[src/rtl/gray_seq_ctrl.sv]
// -----------------------------------------------------------------------------
// gray_seq_ctrl
//   Programmable Gray-code sequence generator. Steps a binary index between
//   latched lower/upper limits and streams each index with its Gray code over
//   a valid/ready interface. Modes: one-shot up, wrap up, ping-pong.
//
// Ports:
//   clk        system clock, rising edge
//   rst_n      asynchronous active-low reset
//   start      start request (IDLE only)
//   stop       abort request (RUN only)
//   mode       0 one-shot, 1 wrap, 2 ping-pong, 3 reserved (rejected)
//   lo_lim     lower index limit, latched at start
//   hi_lim     upper index limit, latched at start
//   out_ready  sink ready
//   out_valid  bin_out/gray_out valid
//   bin_out    current binary index
//   gray_out   Gray code of bin_out
//   dir_out    1 = counting up, 0 = counting down
//   busy       high while running
//   done       one-cycle pulse on one-shot completion
//   cfg_err    one-cycle pulse on a rejected start
//   beat_cnt   beats since last accepted start, saturating
// -----------------------------------------------------------------------------
module gray_seq_ctrl #(
    parameter int DATA_SIZE = 4,
    parameter int CNT_W     = 16
) (
    input  logic                 clk,
    input  logic                 rst_n,
    input  logic                 start,
    input  logic                 stop,
    input  logic [1:0]           mode,
    input  logic [DATA_SIZE-1:0] lo_lim,
    input  logic [DATA_SIZE-1:0] hi_lim,
    input  logic                 out_ready,
    output logic                 out_valid,
    output logic [DATA_SIZE-1:0] bin_out,
    output logic [DATA_SIZE-1:0] gray_out,
    output logic                 dir_out,
    output logic                 busy,
    output logic                 done,
    output logic                 cfg_err,
    output logic [CNT_W-1:0]     beat_cnt
);

    typedef enum logic {
        IDLE = 1'b0,
        RUN  = 1'b1
    } state_t;

    localparam logic [1:0] MODE_ONESHOT  = 2'd0;
    localparam logic [1:0] MODE_WRAP     = 2'd1;
    localparam logic [1:0] MODE_PINGPONG = 2'd2;
    localparam logic [1:0] MODE_RSVD     = 2'd3;

    state_t               state_q, state_n;
    logic [DATA_SIZE-1:0] lo_q, lo_n, hi_q, hi_n;
    logic [1:0]           mode_q, mode_n;
    logic [DATA_SIZE-1:0] bin_q, bin_n, gray_q, gray_n;
    logic                 dir_q, dir_n;
    logic                 valid_q, valid_n;
    logic                 busy_q, busy_n;
    logic                 done_q, done_n;
    logic                 err_q, err_n;
    logic [CNT_W-1:0]     cnt_q, cnt_n;
    logic                 beat;

    assign beat = valid_q && out_ready;

    // Next-state and next-output logic.
    // NOTE: every signal gets a default before any branch so no path leaves
    // it unassigned, which would otherwise infer a latch.
    always_comb begin
        state_n = state_q;
        lo_n    = lo_q;
        hi_n    = hi_q;
        mode_n  = mode_q;
        bin_n   = bin_q;
        dir_n   = dir_q;
        valid_n = valid_q;
        busy_n  = busy_q;
        done_n  = 1'b0;
        err_n   = 1'b0;
        cnt_n   = cnt_q;

        unique case (state_q)
            IDLE: begin
                if (start) begin
                    if (lo_lim <= hi_lim && mode != MODE_RSVD) begin
                        lo_n    = lo_lim;
                        hi_n    = hi_lim;
                        mode_n  = mode;
                        bin_n   = lo_lim;
                        dir_n   = 1'b1;
                        cnt_n   = '0;
                        valid_n = 1'b1;
                        busy_n  = 1'b1;
                        state_n = RUN;
                    end else begin
                        err_n = 1'b1;
                    end
                end
            end

            RUN: begin
                if (beat && cnt_q != '1) begin
                    cnt_n = cnt_q + CNT_W'(1);
                end

                if (stop) begin
                    // Abort: a coincident beat is counted but the index holds.
                    valid_n = 1'b0;
                    busy_n  = 1'b0;
                    state_n = IDLE;
                end else if (beat) begin
                    // All boundary decisions compare against the limits, so the
                    // +1/-1 below never wraps past the index width.
                    unique case (mode_q)
                        MODE_ONESHOT: begin
                            if (bin_q == hi_q) begin
                                valid_n = 1'b0;
                                busy_n  = 1'b0;
                                done_n  = 1'b1;
                                state_n = IDLE;
                            end else begin
                                bin_n = bin_q + DATA_SIZE'(1);
                            end
                        end
                        MODE_WRAP: begin
                            bin_n = (bin_q == hi_q) ? lo_q : bin_q + DATA_SIZE'(1);
                        end
                        MODE_PINGPONG: begin
                            if (lo_q == hi_q) begin
                                bin_n = lo_q;
                                dir_n = 1'b1;
                            end else if (dir_q && bin_q == hi_q) begin
                                dir_n = 1'b0;
                                bin_n = hi_q - DATA_SIZE'(1);
                            end else if (!dir_q && bin_q == lo_q) begin
                                dir_n = 1'b1;
                                bin_n = lo_q + DATA_SIZE'(1);
                            end else begin
                                bin_n = dir_q ? bin_q + DATA_SIZE'(1)
                                              : bin_q - DATA_SIZE'(1);
                            end
                        end
                        default: begin
                            // Reserved mode is never latched; hold.
                            bin_n = bin_q;
                        end
                    endcase
                end
            end

            default: state_n = IDLE;
        endcase

        // Gray output is registered from the same next index as bin_out.
        gray_n = bin_n ^ (bin_n >> 1);
    end

    // NOTE: sequential state uses non-blocking assignments so all registers
    // update together from values sampled before the edge.
    // NOTE: every register, including latched configuration, is reset so the
    // block comes out of reset in a fully defined state.
    always_ff @(posedge clk or negedge rst_n) begin
        if (!rst_n) begin
            state_q <= IDLE;
            lo_q    <= '0;
            hi_q    <= '0;
            mode_q  <= '0;
            bin_q   <= '0;
            gray_q  <= '0;
            dir_q   <= 1'b1;
            valid_q <= 1'b0;
            busy_q  <= 1'b0;
            done_q  <= 1'b0;
            err_q   <= 1'b0;
            cnt_q   <= '0;
        end else begin
            state_q <= state_n;
            lo_q    <= lo_n;
            hi_q    <= hi_n;
            mode_q  <= mode_n;
            bin_q   <= bin_n;
            gray_q  <= gray_n;
            dir_q   <= dir_n;
            valid_q <= valid_n;
            busy_q  <= busy_n;
            done_q  <= done_n;
            err_q   <= err_n;
            cnt_q   <= cnt_n;
        end
    end

    assign out_valid = valid_q;
    assign bin_out   = bin_q;
    assign gray_out  = gray_q;
    assign dir_out   = dir_q;
    assign busy      = busy_q;
    assign done      = done_q;
    assign cfg_err   = err_q;
    assign beat_cnt  = cnt_q;

endmodule

[config.mk]
export PLATFORM = ihp-sg13g2
export DESIGN_NAME = gray_seq_ctrl
export DESIGN_NICKNAME = d
export VERILOG_FILES = /design/src/rtl/gray_seq_ctrl.sv
export SDC_FILE = /design/constraint.sdc
export NUM_CORES = 1
export LEC_CHECK = 0
export BUFFER_PORTS_ARGS = -buffer_cell sg13g2_buf_2
export CAP_MARGIN = 20
export CORE_UTILIZATION = 47
export DETAILED_ROUTE_END_ITERATION = 7
export PLACE_DENSITY = 0.79
export RECOVER_POWER = 50
export SKIP_CTS_REPAIR_TIMING = 1
export SLEW_MARGIN = 30
export SYNTH_ARGS = -nofsm -noshare
export SYNTH_HDL_FRONTEND = slang
export SYNTH_SLANG_ARGS = --single-unit
export TNS_END_PERCENT = 1
[constraint.sdc]
create_clock -name clk -period 3.89 [get_ports clk]
set_input_delay 0.1945 -clock clk [delete_from_list [all_inputs] [get_ports clk]]
set_output_delay 0.1945 -clock clk [all_outputs]
set_load 0.01 [all_outputs]
* Yosys cells after proc, flatten, opt, wreduce, memory -nomap -nowiden *
Cells that the tools add are included.

cells by class
  eq/ne operators = 17
  bitwise gates (word level) = 2
  $add $sub $neg = 5
  mux-type cells = 45
  reduce and logical (&&, ||, !) cells = 11
  magnitude comparators = 1

operators with widths
  cell                   number
  $mux 16                3
  $mux 4                 10
  $pmux 16 s2            1
  $mux 1                 26
  $add 16x1->16 const B  1
  $ne 16x16->1 const B   1
  $eq 4x4->1             3
  $pmux 4 s3             1
  $ne 3x2->1 const B     3
  $add 4x1->4 const B    2
  $ne 2x2->1 const B     4
  $pmux 4 s2             1
  $sub 4x1->4 const B    2
  $ne 2x1->1 const B     3
  $pmux 1 s2             3
  $reduce_and 3->1       2
  $reduce_and 6->1       1
  $logic_and 1x1->1      5
  $reduce_and 5->1       1
  $le 4x4->1             1
  $ne 4x1->1 const B     1
  $xor 4x3->4            1
  $eq 2x1->1 const B     1
  $eq 2x2->1 const B     1
  other kinds (3)        3

storage, ports and cells
  output and inout bits = 29
  bits in registers = 39

* Logic depth before layout (Yosys ltp) *
Gate-level depths: netlist of the first run.

  word-level depth = 10
  gate-level depth with buffers = 10

* Least setup slack after synthesis of the first run *
No wires, ideal clock.

  path kind = reg2reg
  start = register cnt_q[1] (netlist: beat_cnt[1])
  end = register cnt_q[3] (netlist: beat_cnt[3])
  cell stages (with the launch flop) = 9
  buffers on the path = 1
  clock period less this slack = 1.408 ns
  setup slack = 2.482 ns
  arrival = 1.288 ns
  setup time = 0.120 ns
  cell sequence = dfrbpq_1 and4_2 and3_2 and4_1 nand3_1 a21o_1 buf_4 mux2_1 nand2b_1

on the way
  cells in the longest elaborated chain, start to end = 4
  elaborated cells between the ends (all ways) = 7
  those cells by class = add/sub: 1; eq/ne: 2; mux: 2; reduce/logical: 2

ends and longest elaborated chain
  item                                                                   line  text
  start, declared                                                        66    logic [CNT_W-1:0] cnt_q, cnt_n;
  start signal, assigned                                                 193   cnt_q <= cnt_n;
  parallel branches: the longest is 4 deep, another holds $add 16x1->16  --

Parallel ways; which one is timed is not known. The select of a mux whose other input is x is not followed.
A chain may end at the register's enable or synchronous reset.

* Worst setup path in the final report of the first run *
  start = register hi_q[1]
  end = register gray_q[2] (netlist: gray_out[2])

on the way
  cells in the longest elaborated chain, start to end = 9
  elaborated cells between the ends (all ways) = 13
  those cells by class = add/sub: 1; eq/ne: 2; mux: 8; bitwise: 1; reduce/logical: 1

ends and longest elaborated chain
  item                                                                 line  text
  start, declared                                                      58    logic [DATA_SIZE-1:0] lo_q, lo_n, hi_q, hi_n;
  start signal, assigned                                               184   hi_q <= hi_n;
  parallel branches: the longest is 4 deep, another holds $sub 4x1->4  --
  $pmux 4 s3 *                                                         119   unique case (mode_q)
  $mux 4 *                                                             116   end else if (beat) begin
  $mux 4 *                                                             111   if (stop) begin
  $pmux 4 s2 *                                                         87    unique case (state_q)
  $xor 4x3->4 *                                                        160   gray_n = bin_n ^ (bin_n >> 1);
  via gray_n[2]                                                        60    logic [DATA_SIZE-1:0] bin_q, bin_n, gray_q, gray_n;
  end signal, assigned                                                 187   gray_q <= gray_n;
  end, declared                                                        60

Mark *: on every way through the listed nets, which the timed path passes.

==> impl_metrics.ini, run 1 <==
[clock_tree]
cts.path.max_buffers = 2
insertion_delay_ns = 0.22
clock_tree_sinks = 38
clock_tree_from_tritoncts = done
cts-root-buf = buf_4
clkSlewWorstSetupHoldPaths_ns = 0.04
cts-buffers-inserted = 9
cts-htree-levels = 3

[floorplanning]
top_level_port_count = 44
design.core.area_sq_mm = 0.00916
tapcell_count = 0
die_outline_height_um = 133
die_w_um = 133
floorplan.die_area_sq_mm = 0.0176
initial_utilization_pct = 49.0
std_cell_rows = 25

[yosys]
netlist_top_cells_count = dfrbpq_1, nand2_1, nand3_1
synthTopCellsByArea = dfrbpq_1, nand2_1, mux2_1, xnor2_1, nand3_1
synthMostInstantiatedCell = dfrbpq_1
synth-seq-cells = 38
dominantRegCellSynth = dfrbpq_1
netlist.area_leader.share_pct = 41.5
synth_top_cell_by_area = dfrbpq_1
number_of_distinct_library_cells_after_synthesis = 30
yosysWarningCount = 1
post_synth.cell_area_avg_sq_um = 15.4
netlist_instances = 292
synth-seq-area-share_pct = 41.5
mappedNetlistNets = 307
synthesis.area_sq_mm = 0.00449

[hold_path]
timing.hold.worst_path_depth = 3
worst_min_delay_path_class = in2reg

[finish]
area_growth_syn_to_layout_pct = 10.9
fin_nets = 363
n_antenna_cell = 0
drive_gt1_share_pct = 11.8
fin_cells = 348

[grt]
grt_first_pass_wirelength_mm = 14.4
grt_pass1_vias = 2297
initial_antenna_violation_count = 0
grt-ovfl-total = 0
grt_start_max_net_pins = 9
globalRouteTotalUtil_pct = 7.22

[setup_path]
arrival_ns = 1.87
endpoint_kind = flop
crit_path_start_kind = flop
reg2regPathDepth = 8
critPathKind = reg2reg
worst-path-max-fanout = 8
crit_required_ns = 3.98

[detailed_routing]
drtPass1Iterations = 4
detail-route-antenna-nets = 0
post-route-drc-count = 0
dr_total_vias = 2243
drtIter0Drc = 242
avgRoutedWirePerCell_um = 25.7
routed_via_density = 6.45
finalWirelength_mm = 8.93

[place]
globalplace.congestion = 0.474
numPortBuffers = 43
post-place-cells = 337
detailed_place_hpwl_mm = 6.94

[sta]
timing_worst_slew_pin_value_ns = 0.458
slew_headroom_pct = 81.7
drv_fanout = 0
report.final.slew_viol_count = 0
hold-worst-slack_ns = 0.155
tns_ns = 0
period_needed_ns = 1.78
finalSetupViolCount = 0
unrepaired_setup_endpoints_after_global_routing = no
report.final.hold_viol_count = 0
skew_ns = 0.00466
finalCritPeriodShare_pct = 45.8
fmax_mhz = 561

[pwr]
vdd.ir_drop.worst_mv = 2.56
seq_power_share_pct = 55.7
pwr_density_cell_mw_per_mm2 = 301
power.switching_mw = 0.458
clockPowerShare_pct = 11.8
power_report.internal_total_mw = 1.04
total_leakage_power_nw = 282
sw_frac_of_total_pct = 30.6
power_frac_comb_pct = 32.6

[run]
cap_violations = 0

[run_status]
run_status = completed
cells by family after synthesis:
kind of cell	count (synthesis)	share of synthesized area, %
mux	14	5.66
flops	38	41.5
compound gates	38	8.70
buf+inv	35	5.62
xor+xnor	25	8.09
simple gates	142	30.4
stage by stage:
| step | utilization (%) | setup slack, ns | total power [mW] | instance area (sq um) |
|---|---|---|---|---|
| final | 54.3 | 2.11 | 1.50 | 4970 |
| after global routing | 54.3 | 1.98 | 1.59 | 4970 |
| after CTS | 54.6 | 2.13 | 1.51 | 5000 |
| after detailed placement | 53.0 | 2.09 | 1.34 | 4860 |
| after global placement | 53.0 | 2.12 | 1.32 | 4860 |
| after floorplan | - | 2.48 | 1.16 | 4490 |
flip-flops by register name (all words and copies together), names as in the netlist, 2 cells and up:
register / count
bin_out: 4
mode_q: 2
hi_q: 4
lo_q: 4
beat_cnt: 16
gray_out: 3
final cells by class:
class	count	area (sq um)
sequential	38	1860
fill	529	4190
timing repair buffer	62	501
inverter	18	98.0
multi-input combinational	219	2370
clock buffer	9	131
clock inverter	2	10.9
placed cells by master, fill, tap and decap left out, types with 7 or more instances in the layout:
master    instances
dfrbpq_1         38
nand2_1          36
buf_1            34
buf_2            28
nand3_1          25
inv_1            20
o21ai_1          17
xnor2_1          17
mux2_1           14
nor2_1           13
nand4_1          10
nand2b_1          9
and2_1            9
buf_4             9
a21oi_1           8
a21o_1            8
xor2_1            8
or4_1             8
nor3_1            7
layer usage:
layer,track usage [%],routed length (um)
Metal2,18.7,4820
Metal4,0,220
Metal3,11.1,3890
Metal5,0,0
power by group through the flow:
stage	clock network [mW]	registers (mW)	logic, mW
6_report	0.176	0.834	0.488
5_1_grt	0.195	0.851	0.542
4_1_cts	0.180	0.835	0.499
3_5_place_dp	0	0.840	0.496
3_3_place_gp	0	0.836	0.481
2_1_floorplan	0	0.826	0.334
worst max-delay path, stage by stage, from the launching register on:
cell      delay, ns
dfrbpq_1       0.26
xnor2_1        0.13
nand4_1        0.39
buf_1          0.22
mux2_1         0.15
nor2_1         0.06
nor4_1         0.05
nor4_2         0.24
xnor2_1        0.15
path summary, 6_finish.rpt:
kind / start / end / slack [ns]
max in group asynchronous: rst_n / beat_cnt[3]$_DFFE_PN0P_ / 3.06
hold / removal: mode[1] / mode_q[1]$_DFFE_PN0P_ / 0.16
hold reg to reg: state_q$_DFF_PN0_ / busy$_DFFE_PN0P_ / 0.33
setup / recovery: hi_q[1]$_DFFE_PN0P_ / gray_out[2]$_DFF_PN0_ / 2.11
min in group asynchronous: rst_n / lo_q[3]$_DFFE_PN0P_ / 0.29
setup reg to reg: hi_q[1]$_DFFE_PN0P_ / gray_out[2]$_DFF_PN0_ / 2.11
(Power assumes the default switching activity.)
==> inputs of run 2 (changes only) <==
- clock period: 3.89 -> 1.7 ns (I/O delays scaled with it)
==> run 2 against run 1 <==
First-iteration DRC count decreased by 27%; count of clock-buffer cells in the layout unchanged; setup slack got worse by 2.0 ns; combinational power increased by 140%; design area increased by 1.9%; hold slack got worse by 0.11 ns; core utilization increased by 1.0 points; sequential power increased by 130%; sequential cell count unchanged; critical endpoint is now beat_cnt[4]$_DFFE_PN0P_.
==> impl_metrics.ini, run 2 (synthesis gave the netlist of run 1 again) <==
[grt]
grt_first_pass_wirelength_mm = 13.9
grt-ovfl-total = 0
initial_antenna_violation_count = 0
grt_pass1_vias = 2235
globalRouteTotalUtil_pct = 7.13
grt_start_max_net_pins = 9

[clock_tree]
cts-buffers-inserted = 9
cts-htree-levels = 3
insertion_delay_ns = 0.23
clock_tree_sinks = 38
clock_tree_from_tritoncts = done
cts.path.max_buffers = 2
clkSlewWorstSetupHoldPaths_ns = 0.04
cts-root-buf = buf_4

[floorplanning]
std_cell_rows = 25
tapcell_count = 0
floorplan.die_area_sq_mm = 0.0176
die_outline_height_um = 133
top_level_port_count = 44
initial_utilization_pct = 49.0
die_w_um = 133
design.core.area_sq_mm = 0.00916

[sta]
finalSetupViolCount = 0
fmax_mhz = 636
slew_headroom_pct = 87.4
tns_ns = 0
report.final.hold_viol_count = 0
timing_worst_slew_pin_value_ns = 0.315
unrepaired_setup_endpoints_after_global_routing = no
finalCritPeriodShare_pct = 92.5
period_needed_ns = 1.57
drv_fanout = 0
skew_ns = 0.00621
report.final.slew_viol_count = 0

[hold_path]
worst_min_delay_path_class = in2reg
min_from = mode[0]
hold_path_endpoint = mode_q[0]$_DFFE_PN0P_
timing.hold.worst_path_depth = 3

[place]
numPortBuffers = 43
post-place-cells = 348
globalplace.congestion = 0.479
detailed_place_hpwl_mm = 7.07

[detailed_routing]
wirelength_metal2_mm = 4.72
top_layer = Metal5
dr_total_vias = 2231
drtPass1Iterations = 4
detail-route-antenna-nets = 0
finalWirelength_mm = 8.82
post-route-drc-count = 0
drtIter0Drc = 176
avgRoutedWirePerCell_um = 24.5
routed_via_density = 6.20
wl_metal4_um = 336
metal3_wirelength_mm = 3.74

[finish]
area_growth_syn_to_layout_pct = 13.0
drive_gt1_share_pct = 12.5
fin_nets = 375
post-route-util_pct = 55.3
largest_register_ffs = 16
n_antenna_cell = 0
commonest_non_fill_non_tap_cell_in_the_layout = buf_1
filler_cell_count = 529
commonest_cells_after_routing_fill_and_taps_aside = buf_1, dfrbpq_1, nand2_1
fin_cells = 360

[setup_path]
cp_slowest_cell = and4_2
reg2reg_slack_ns = 0.13
regToRegStartpoint = beat_cnt[1]$_DFFE_PN0P_
arrival_ns = 1.68
worstReg2RegEnd = beat_cnt[4]$_DFFE_PN0P_
endpoint_kind = flop
crit_path_start_kind = flop
critPathKind = reg2reg
reg2regPathDepth = 8
cp_cell_sequence = and4_2, and3_2, and4_1, nand3_1, a21o_2, buf_1, nand4_1, nand3_1
worst-path-max-fanout = 7
crit_required_ns = 1.81
delay_contributed_by_the_slowest_stage_of_the_critical_path_ns = 0.25
crit_path_frequent_cell = nand3_1

[run]
cap_violations = 0

[run_status]
run_status = completed

[pwr]
total_leakage_power_nw = 275
pwr_density_cell_mw_per_mm2 = 682
vdd.ir_drop.worst_mv = 8.14
run 2: cell count changes in the layout (fill, tap and decap cells not counted):
cell,before,now
a21o_1,8,7
buf_2,28,31
a21o_2,0,1
buf_1,34,43
run 2: worst max-delay path by stage:
stage / cells past startpoint / startpoint / to / slack [ns]
2_1_floorplan: 8 / beat_cnt[1]$_DFFE_PN0P_ / beat_cnt[3]$_DFFE_PN0P_ / 0.29
3_3_place_gp: 9 / beat_cnt[1]$_DFFE_PN0P_ / beat_cnt[9]$_DFFE_PN0P_ / 0.18
3_5_place_dp: 9 / beat_cnt[1]$_DFFE_PN0P_ / beat_cnt[4]$_DFFE_PN0P_ / 0.11
4_1_cts: 9 / beat_cnt[3]$_DFFE_PN0P_ / beat_cnt[4]$_DFFE_PN0P_ / 0.09
5_1_grt: 10 / bin_out[0]$_DFF_PN0_ / gray_out[0]$_DFF_PN0_ / 0.0004
6_report: 8 / beat_cnt[1]$_DFFE_PN0P_ / beat_cnt[4]$_DFFE_PN0P_ / 0.13
run 2: worst max-delay path: cells and delay by family, from the launching register on:
kind / cells / cell delay [ns]
AND/OR/NAND/NOR: 6 / 0.87
flip-flops: 1 / 0.24
AO/OA/AOI/OAI: 1 / 0.21
buffers and inverters: 1 / 0.13
run 2: cell type report:
cell class | instances | area, sq um | share of cell area (%)
sequential | 38 | 1860 | 36.7
inverter | 18 | 98.0 | 1.93
multi-input combinational | 219 | 2370 | 46.8
timing repair buffer | 74 | 593 | 11.7
clock buffer | 9 | 131 | 2.58
clock inverter | 2 | 10.9 | 0.215
run 2: through the flow:
step / area, sq um / hold slack [ns] / setup slack (ns) / power (mW)
after floorplan: 4490 / 0.181 / 0.292 / 2.66
after global placement: 4940 / 0.270 / 0.183 / 3.04
after detailed placement: 4940 / 0.274 / 0.110 / 3.09
after CTS: 5080 / 0.0300 / 0.0940 / 3.49
after global routing: 5070 / 0.0211 / 0.000390 / 3.66
final: 5070 / 0.0412 / 0.128 / 3.45
run 2: report_power, final:
part | switching, mW | internal [mW]
sequential | 0.253 | 1.65
combinational | 0.595 | 0.553
clock | 0.202 | 0.197
run 2: routing by layer:
| layer | up-vias | track usage [%] |
|---|---|---|
| Metal1 | 1182 | - |
| Metal2 | 991 | 18.6 |
| Metal3 | 56 | 10.8 |
| Metal4 | 2 | 0.188 |
| Metal5 | - | 0 |
